File: config.mk
export PLATFORM = asap7
export DESIGN_NAME = apb_reg_subsystem
export DESIGN_NICKNAME = d
export VERILOG_FILES = /design/src/rtl/apb_reg_subsystem.sv
export SDC_FILE = /design/constraint.sdc
export NUM_CORES = 1
export LEC_CHECK = 0
export BUFFER_PORTS_ARGS = -buffer_cell BUFx2_ASAP7_75t_R
export CAP_MARGIN = 20
export CORE_ASPECT_RATIO = 0.75
export CORE_MARGIN = 1.5
export CORE_UTILIZATION = 50
export CORNER = TC
export CTS_CLUSTER_DIAMETER = 8
export DETAILED_ROUTE_END_ITERATION = 10
export PLACE_DENSITY = 0.8
export SYNTH_ARGS = -nofsm -noshare
export SYNTH_HDL_FRONTEND = slang
export SYNTH_SLANG_ARGS = --single-unit
File: constraint.sdc
# times in ps, capacitances in fF
create_clock -name PCLK -period 650 [get_ports PCLK]
set_input_delay 65 -clock PCLK [delete_from_list [all_inputs] [get_ports PCLK]]
set_output_delay 65 -clock PCLK [all_outputs]
set_load 2 [all_outputs]
File: src/rtl/apb_reg_subsystem.sv
// APB master bridge and four-register identity slave sharing one internal APB bus.
// The master issues host requests back to back; every bus signal is also an output.
module apb_reg_subsystem #(
   parameter int ADDR_W = 32,
   parameter int DATA_W = 32
) (
   input  logic              PCLK,
   input  logic              PRESET,
   input  logic              PWRITE_MASTER,
   input  logic [ADDR_W-1:0] PADDR_MASTER,
   input  logic [DATA_W-1:0] PWDATA_MASTER,
   output logic [DATA_W-1:0] PRDATA_MASTER,
   output logic              PSEL,
   output logic              PENABLE,
   output logic              PWRITE,
   output logic [ADDR_W-1:0] PADDR,
   output logic [DATA_W-1:0] PWDATA,
   output logic [DATA_W-1:0] PRDATA,
   output logic              PREADY
);

   // state     | meaning
   // ST_IDLE   | after reset, bus idle for one cycle
   // ST_SETUP  | PSEL=1, PENABLE=0, request latched on entry
   // ST_ACCESS | PSEL=1, PENABLE=1, completes when PREADY=1
   typedef enum logic [1:0] {ST_IDLE, ST_SETUP, ST_ACCESS} state_t;

   state_t state_q, state_d;
   logic   latch_req;
   logic   addr_valid;
   logic [DATA_W-1:0] id_reg [4];  // number_in_group, date, surname, name

   always_ff @(posedge PCLK or negedge PRESET) begin
      if (!PRESET) state_q <= ST_IDLE;
      else         state_q <= state_d;
   end

   always_comb begin
      state_d   = state_q;
      latch_req = 1'b0;
      case (state_q)
         ST_IDLE: begin
            state_d   = ST_SETUP;
            latch_req = 1'b1;
         end
         ST_SETUP: state_d = ST_ACCESS;
         ST_ACCESS: begin
            if (PREADY) begin
               state_d   = ST_SETUP;
               latch_req = 1'b1;
            end
         end
         default: state_d = ST_IDLE;
      endcase
   end

   assign PSEL    = (state_q == ST_SETUP) || (state_q == ST_ACCESS);
   assign PENABLE = (state_q == ST_ACCESS);

   always_ff @(posedge PCLK or negedge PRESET) begin
      if (!PRESET) begin
         PWRITE        <= 1'b0;
         PADDR         <= '0;
         PWDATA        <= '0;
         PRDATA_MASTER <= '0;
      end else begin
         // read data is captured from the transfer that is completing, before the new latch
         if (state_q == ST_ACCESS && PREADY && !PWRITE) PRDATA_MASTER <= PRDATA;
         if (latch_req) begin
            PWRITE <= PWRITE_MASTER;
            PADDR  <= PADDR_MASTER;
            PWDATA <= PWDATA_MASTER;
         end
      end
   end

   assign addr_valid = (PADDR[ADDR_W-1:4] == '0) && (PADDR[1:0] == 2'b00);
   assign PREADY     = PSEL & PENABLE;

   always_ff @(posedge PCLK or negedge PRESET) begin
      if (!PRESET) begin
         for (int i = 0; i < 4; i++) id_reg[i] <= '0;
      end else if (PSEL && PENABLE && PWRITE && addr_valid) begin
         id_reg[PADDR[3:2]] <= PWDATA;
      end
   end

   assign PRDATA = (PSEL && !PWRITE && addr_valid) ? id_reg[PADDR[3:2]] : '0;

endmodule

==> results.yml, run 1 <==
clock_tree:
  clkLatencyLatePin_ps: 99
  numCtsBuffers: 27
  cts.clk_slew.worst_paths_ps: 16
  htree_levels: 1
  clk_path_buf_depth: 3
  cts-root-buf: "BUFx4"
  postCtsSetupBuffers: 0
  tritoncts: "built"
  cts_sinks: 227
sta:
  finalCritPeriodShare: 0.861
  worst_slack_ps: 90.1
  setup_violations: 0
  finalHoldViolCount: 0
  totalNegativeSetupSlack_ps: 0
  rsz0062_at_grt: "false"
  drv_slew: 0
  fin_crit_ps: 560
  fin_skew_ps: 7.53
  timing.fmax_mhz: 1790
  worstMarginPinSlew_ps: 280
  relSlewSlack: 0.125
setup_path:
  required_ps: 585
  timing.rr.start: "PADDR[2]"
  r2r_slack_ps: 144
  setup.worst_path.start: "PADDR[2]"
  worstSetupStartpointType: "register"
  crit_fanout: 35
  r2r_cells: 6
  critical_path_class: "register to primary output"
  reg2reg_to: "id_reg[77]"
  cp.arrival_ps: 495
  end_kind: "primary output"
power_and_ir_drop:
  clockPowerShare: 0.490
  cellLeakagePower_uw: 0.160
  switchingPower_uw: 191
  peakVddDrop_mv: 1.72
  p_int_uw: 464
  swShare: 0.291
  fin_total_pwr_uw: 655
  seq_power_share: 0.408
  combPwrFrac: 0.103
  power_density_nw_per_um2: 3300
detailed_routing:
  highest_layer: "M5"
  ant_nets: 0
  drc_errors: 0
  drt_iter0_drc: 223
  wl_m3_um: 1780
  drt_wl_total_um: 3540
  dr.pass1.iters: 4
  routedLengthm2_um: 1270
  vias: 11700
  routed_via_density: 6.55
  m4RoutedLength_um: 302
  wl_per_cell_um: 1.98
logic_synthesis:
  synth_comb_area_leader: "compound AO/OA/AOI/OAI gates"
  synth-compound-area-share: 0.186
  synth-simple-area-share: 0.182
  ys_seq_elements: 227
  syn_inst: 1197
  ys_seq_area_frac: 0.512
  yosysWarnings: 1
  yosys.cell_types.count: 21
  synth_adder_area_share: 0
  synth.avg_cell_area_um2: 0.140
  synthesis.area_um2: 168
  synth-xor-area-share: 0.000955
finish:
  area_delta_synth_final_pct: 18.3
  utilization: 0.601
  n_fill_cell: 1756
  fin_nets: 1721
  n_antenna_cell: 0
  layout-drive-gt1-share: 0.371
  largest_register_ffs: 128
place:
  globalplace.congestion: 0.569
  port_buffers: 198
  place_ws_ps: 171
  hpwl_um: 2300
floorplan:
  design.die.area_um2: 456
  core_um2: 331
  start_util: 0.508
  die_height_um: 18.9
  die_w_um: 24.2
  ioPinCount: 199
  row_count: 58
job:
  maxCapViolCount: 0
worst_hold_path:
  holdCritPathClass: "input port to asynchronous set/reset pin"
run_status:
  status: "finished, final reports clean"
global_route:
  grt.overflow.total: 0
  grt_usage: 0.0907
  grt_pass1_vias: 10600
  grt_first_pass_wirelength_um: 5510
  grt_max_degree: 140
==> critical path, cell delays in order (launching register included) <==
cell and delay (ps):
DFFASRHQNx1 54, BUFx3 54, INVx1 112, OA211x2 89, AO21x1 26, AND5x1 29, BUFx2 23
==> layout make-up <==
| type | instances | area [um2] | area share |
|---|---|---|---|
| multi-input cells | 664 | 62.1 | 0.313 |
| flip-flops and latches | 227 | 86.1 | 0.433 |
| tie cells | 227 | 9.93 | 0.0499 |
| clock buffers | 46 | 6.43 | 0.0323 |
| well taps | 116 | 3.38 | 0.0170 |
| inverters | 227 | 9.94 | 0.0500 |
| repair buffers | 280 | 20.9 | 0.105 |
==> cells in the mapped netlist (all sizes together) <==
master | number | area [um2]
NAND2 | 160 | 14.0
AND4 | 9 | 0.919
AND5 | 7 | 1.17
NOR2 | 32 | 2.80
DFFASRHQN | 227 | 86.1
AND2 | 101 | 8.89
OA211 | 32 | 3.73
INV | 227 | 9.93
OA21 | 128 | 13.1
AND3 | 32 | 2.80
TIEHI | 1 | 0.0437
AO21 | 161 | 14.5
BUF | 78 | 9.87
OR3 | 1 | 0.0875
XOR2 | 1 | 0.160
==> power groups by stage <==
| stage | clock network, uW | logic, uW | registers, uW |
|---|---|---|---|
| floorplan | 0 | 35.5 | 271 |
| global placement | 0 | 59.5 | 273 |
| detailed placement | 0 | 59.9 | 273 |
| CTS | 325 | 66.9 | 267 |
| global route | 340 | 71.4 | 267 |
| finish | 321 | 67.2 | 267 |
==> cells in the final DEF, fill, tap and decap left out, types with 2 or more instances in the layout <==
master	Yosys	final
BUFx3	2	12
AO21x1	132	132
BUFx8	0	28
OA21x2	128	128
AND3x1	32	32
OA211x2	32	32
AND5x2	2	2
INVx1	227	226
AND5x1	5	5
TIEHIx1	1	227
AND2x2	100	100
AND4x1	9	9
DFFASRHQNx1	227	227
BUFx2	43	279
NAND2x1	160	160
BUFx10	0	3
NOR2x1	32	32
BUFx4	0	3
AO21x2	29	29
==> logic make-up (layout without fill, tap and decap cells) <==
logic type / Yosys count / in the layout
AOI/OAI and AO/OA: 321 / 321
xor gates and xnor gates: 1 / 1
buffers and inverters: 305 / 553
DFF: 227 / 227
other: 1 / 227
and+or+nand+nor: 342 / 342
==> layer usage <==
layer,up-vias,track usage
M3,749,0.190
M6,0,0
M1,4412,-
M4,199,0.0195
M2,6342,0.206
M5,0,0.0275
M7,-,0
==> timing repair <==
action,CTS,global route
hold buffers,67,1
hold endpoints to repair,152,1
endpoints found under the setup margin,0,0
gates resized for setup,0,0
==> through the flow <==
stage | cells | cell area (um2) | hold WS, ps
after CTS | 1786 | 199 | 0.678
final | 1787 | 199 | 8.12
after floorplan | 1423 | 178 | 43.8
after detailed placement | 1673 | 187 | 71.2
after global placement | 1673 | 187 | 70.0
after global routing | 1787 | 199 | 9.40
==> how the worst max path moves through the flow <==
stage | to | slack [ps]
final | PRDATA[9] | 90
after floorplan | PRDATA[0] | 329
after detailed placement | id_reg[14] | 171
after CTS | PRDATA[9] | 89
after global placement | id_reg[21] | 180
after global routing | PRDATA[9] | 69
(Power assumes the default switching activity.)
==> run 2, diff against run 1 <==
CORE_ASPECT_RATIO = 0.6   (was 0.75)
==> results.yml, run 2 (synthesis results as in run 1) <==
floorplan:
  row_count: 52
  core_um2: 332
  die_w_um: 26.7
  die_height_um: 17.2
  ioPinCount: 199
  design.die.area_um2: 459
  start_util: 0.506
power_and_ir_drop:
  power_density_nw_per_um2: 3300
  seq_power_share: 0.419
  fin_total_pwr_uw: 636
  swShare: 0.309
  switchingPower_uw: 197
  cellLeakagePower_uw: 0.155
  p_int_uw: 439
  clockPowerShare: 0.486
  peakVddDrop_mv: 1.85
  combPwrFrac: 0.095
detailed_routing:
  drt_wl_total_um: 3370
  drt_iter0_drc: 255
  wl_per_cell_um: 2.00
  drc_errors: 0
  ant_nets: 0
  dr.pass1.iters: 4
  routed_via_density: 6.71
  vias: 11300
sta:
  worst_slack_ps: 180
  finalCritPeriodShare: 0.723
  fin_skew_ps: 7.37
  setup_violations: 0
  worstMarginPinSlew_ps: 260
  finalHoldViolCount: 0
  drv_slew: 0
  totalNegativeSetupSlack_ps: 0
  fin_crit_ps: 470
  timing.fmax_mhz: 2130
  rsz0062_at_grt: "false"
  relSlewSlack: 0.187
global_route:
  grt_first_pass_wirelength_um: 5320
  grt_max_degree: 132
  grt_usage: 0.0874
  grt_pass1_vias: 10200
  grt.overflow.total: 0
place:
  place_ws_ps: 209
  globalplace.congestion: 0.558
  placed_area_um2: 187
  hpwl_um: 2290
  port_buffers: 198
finish:
  fin_nets: 1641
  largest_register_ffs: 128
  final_cell_mix: "DFFASRHQNx1, TIEHIx1, INVx1"
  area_delta_synth_final_pct: 14.6
  layout-drive-gt1-share: 0.335
  fin_area_um2: 193
  n_antenna_cell: 0
setup_path:
  crit_slowest_cell: "DFFASRHQNx1"
  critPathBufInv: 2
  path_cells: "XOR2x2, AND2x4, AND4x1, BUFx3, AND2x2, BUFx2"
  crit_fanout: 34
  required_ps: 585
  critical_path_class: "register to primary output"
  end_kind: "primary output"
  worstSetupStartpointType: "register"
  path_delay_family: "flip-flops"
  r2r_slack_ps: 203
  slowest_delay_ps: 100
  cp.arrival_ps: 405
clock_tree:
  tritoncts: "built"
  postCtsSetupBuffers: 0
  clk_path_buf_depth: 3
  htree_levels: 1
  cts_sinks: 227
  cts-root-buf: "BUFx8"
  numCtsBuffers: 14
  cts_hold_buf: 1
  cts.clk_slew.worst_paths_ps: 18
  clkLatencyLatePin_ps: 82
  post_cts_resized: 0
run_status:
  status: "finished, final reports clean"
worst_hold_path:
  holdCritPathClass: "input port to asynchronous set/reset pin"
job:
  maxCapViolCount: 0
==> run 2: worst paths after layout <==
kind / from / to / depth (start not counted)
worst max-delay path: state_q[0] / PRDATA[6] / 6
worst max register to register: PADDR[2] / id_reg[69] / 7
min in group PCLK: PWDATA_MASTER[22] / PWDATA[22] / 3
worst min register to register: PRDATA_MASTER[7] / PRDATA_MASTER[7] / 2
worst min-delay path: PRESET / PRDATA_MASTER[18] / 2
max in group asynchronous: PRESET / id_reg[69] / 3
==> run 2: cell type report <==
type	instances	area (um2)
fill	1709	140
sequential	227	86.1
multi-input combinational	664	62.1
timing repair buffer	213	16.1
inverter	227	9.94
tie	227	9.93
clock buffer	19	4.87
tap	104	3.03
clock inverter	4	0.481
==> run 2: power groups by stage <==
stage                     Clock, uW  Combinational, uW  Sequential, uW
final                           309               60.5             267
after global routing            323               64.3             267
after CTS                       311               60.4             267
after detailed placement          0               60.2             273
after global placement            0               59.8             273
after floorplan                   0               35.5             271
==> run 2: stage by stage <==
step | hold WS [ps] | instances | utilization
finish | 0.454 | 1685 | 0.580
global route | 10.4 | 1685 | 0.580
CTS | 14.9 | 1685 | 0.580
detailed placement | 69.6 | 1661 | 0.563
global placement | 69.8 | 1661 | 0.563
floorplan | 43.8 | 1423 | -
==> run 2: routing by layer <==
metal | GRT usage | wire length, um
M6 | 0 | 2
M7 | 0 | 0
M3 | 0.178 | 1630
M4 | 0.0228 | 322
M5 | 0.0219 | 156
M2 | 0.206 | 1260
==> run 3, diff against run 2 <==
ABC_AREA = 1   (was not set)
PLACE_DENSITY = 0.79   (was 0.8)
clock period = 450 ps   (was 650 ps; I/O delays follow)
==> results.yml, run 3 <==
clock_tree:
  htree_levels: 1
  numCtsBuffers: 15
  tritoncts: "built"
  clkLatencyLatePin_ps: 87
  clk_path_buf_depth: 3
  cts_sinks: 227
  cts.clk_slew.worst_paths_ps: 17
  cts-root-buf: "BUFx8"
logic_synthesis:
  yosysWarnings: 1
  synth_ff_type: "DFFASRHQNx1"
  synth.avg_cell_area_um2: 0.138
  ys_seq_area_frac: 0.436
  synth_common_cells: "INVx1, NOR2x1, DFFASRHQNx1"
  synth_area_leaders: "DFFASRHQNx1, NOR3x1, NOR2x1"
  synth_most_common_cell: "INVx1"
  synthesis.area_um2: 197
  synthArstFlopShare: 1.00
  ys_seq_elements: 227
  yosys.cell_types.count: 19
  synth_top_cell_by_area: "DFFASRHQNx1"
  syn_inst: 1430
  synth_top_area_frac: 0.436
floorplan:
  core_um2: 387
  row_count: 56
  die_height_um: 18.4
  design.die.area_um2: 526
  start_util: 0.509
  ioPinCount: 199
  die_w_um: 28.6
power_and_ir_drop:
  combPwrFrac: 0.161
  power_density_nw_per_um2: 4450
  switchingPower_uw: 361
  peakVddDrop_mv: 2.71
  fin_total_pwr_uw: 1070
  p_int_uw: 706
  clockPowerShare: 0.459
  swShare: 0.338
  cellLeakagePower_uw: 0.162
  seq_power_share: 0.380
setup_path:
  required_ps: 405
  path_delay_family: "buffers and inverters"
  crit_slowest_cell: "DFFASRHQNx1"
  slowest_delay_ps: 79
  crit_cells: 8
  worstSetupStartpointType: "register"
  critPathBufInv: 4
  cp.arrival_ps: 393
  path_cells: "BUFx6f, NOR2x1, BUFx8, NAND2x1, NAND3x1, INVx1, NOR3x1, BUFx2"
  end_kind: "primary output"
  crit_fanout: 25
  critical_path_class: "register to primary output"
  r2r_cells: 6
job:
  maxCapViolCount: 0
detailed_routing:
  dr.pass1.iters: 4
  drt_wl_total_um: 4520
  drt_iter0_drc: 392
  ant_nets: 0
  vias: 14200
  wl_per_cell_um: 2.16
  routed_via_density: 6.78
  drc_errors: 0
sta:
  timing.fmax_mhz: 2280
  setup_violations: 0
  drv_slew: 16
  fin_skew_ps: 8.02
  totalNegativeSetupSlack_ps: 0
  relSlewSlack: -0.0186
  finalHoldViolCount: 0
  worstMarginPinSlew_ps: 326
  fin_crit_ps: 438
  finalCritPeriodShare: 0.973
finish:
  multi_input_area_um2: 91.6
  utilization: 0.619
  ff_latch_area_um2: 86.1
  fin_cells: 2089
  fin_area_um2: 240
  final_cell_mix: "BUFx2, INVx1, NOR2x1"
  largest_register_ffs: 128
  final_common_cell: "BUFx2"
  area_delta_synth_final_pct: 21.6
  n_antenna_cell: 0
  n_fill_cell: 1980
  layout-drive-gt1-share: 0.218
  fin_nets: 2006
run_status:
  status: "finished with violations"
  violations: "slew limit"
place:
  place_inst: 1923
  port_buffers: 198
  hpwl_um: 3040
  placed_area_um2: 222
  globalplace.congestion: 0.561
global_route:
  grt.overflow.total: 0
  grt_first_pass_wirelength_um: 6990
  grt_max_degree: 106
  grt_usage: 0.101
  grt_pass1_vias: 12900
worst_hold_path:
  holdCritPathClass: "input port to asynchronous set/reset pin"
## run 3: path summary, 6_finish.rpt
kind / start / end / slack (ps)
max: PADDR[2] / PRDATA[26] / 12
min: PRESET / PRDATA_MASTER[13] / 10
max reg2reg: state_q[0] / id_reg[107] / 47
min reg2reg: id_reg[30] / id_reg[30] / 69
max in group asynchronous: PRESET / id_reg[8] / 303
min in group PCLK: PWDATA_MASTER[21] / PWDATA[21] / 11
## run 3: timing repair
action	in CTS	in global routing
endpoints found under the setup margin	5	21
gates cloned	0	1
hold buffers	133	1
resized for setup	0	11
pin swaps	0	1
hold endpoints to repair	144	1
setup buffers	2	3
## run 3: tightest hold or removal path, delay by kind of cell
kind | cells | cell delay (ps)
buffers and inverters | 4 | 71
## run 3: metal layers
metal,up-vias,track usage,wire [um]
M6,0,0,0
M7,-,0,0
M4,129,0.0375,660
M5,0,0.0168,125
M2,7727,0.259,1720
M1,5242,-,-
M3,1063,0.186,2010
## run 3: final cells by class
type	count	share of cell area
inverters	264	0.0484
clock buffers	19	0.0213
repair buffers	371	0.124
clock inverters	7	0.00627
multi-input cells	833	0.382
flip-flops and latches	227	0.359
tie cells	227	0.0414
well taps	141	0.0172
## run 3: power by group through the flow
stage | sequential (uW) | clock (uW) | combinational (uW)
CTS | 407 | 493 | 169
detailed placement | 416 | 0 | 149
global placement | 415 | 0 | 148
global route | 406 | 511 | 181
finish | 406 | 490 | 172
floorplan | 414 | 0 | 96.4
## run 3: logic make-up after synthesis
group	after synthesis	synth area share
other	1	0.000222
and+or+nand+nor	593	0.330
AOI/OAI and AO/OA	240	0.135
DFF	227	0.436
buffers and inverters	369	0.0984
## run 3: stage by stage
stage	setup WS, ps	hold slack (ps)
finish	12.1	9.55
CTS	1.41	1.31
global route	-0.400	6.21
detailed placement	87.6	64.7
global placement	96.0	66.0
floorplan	144	23.8
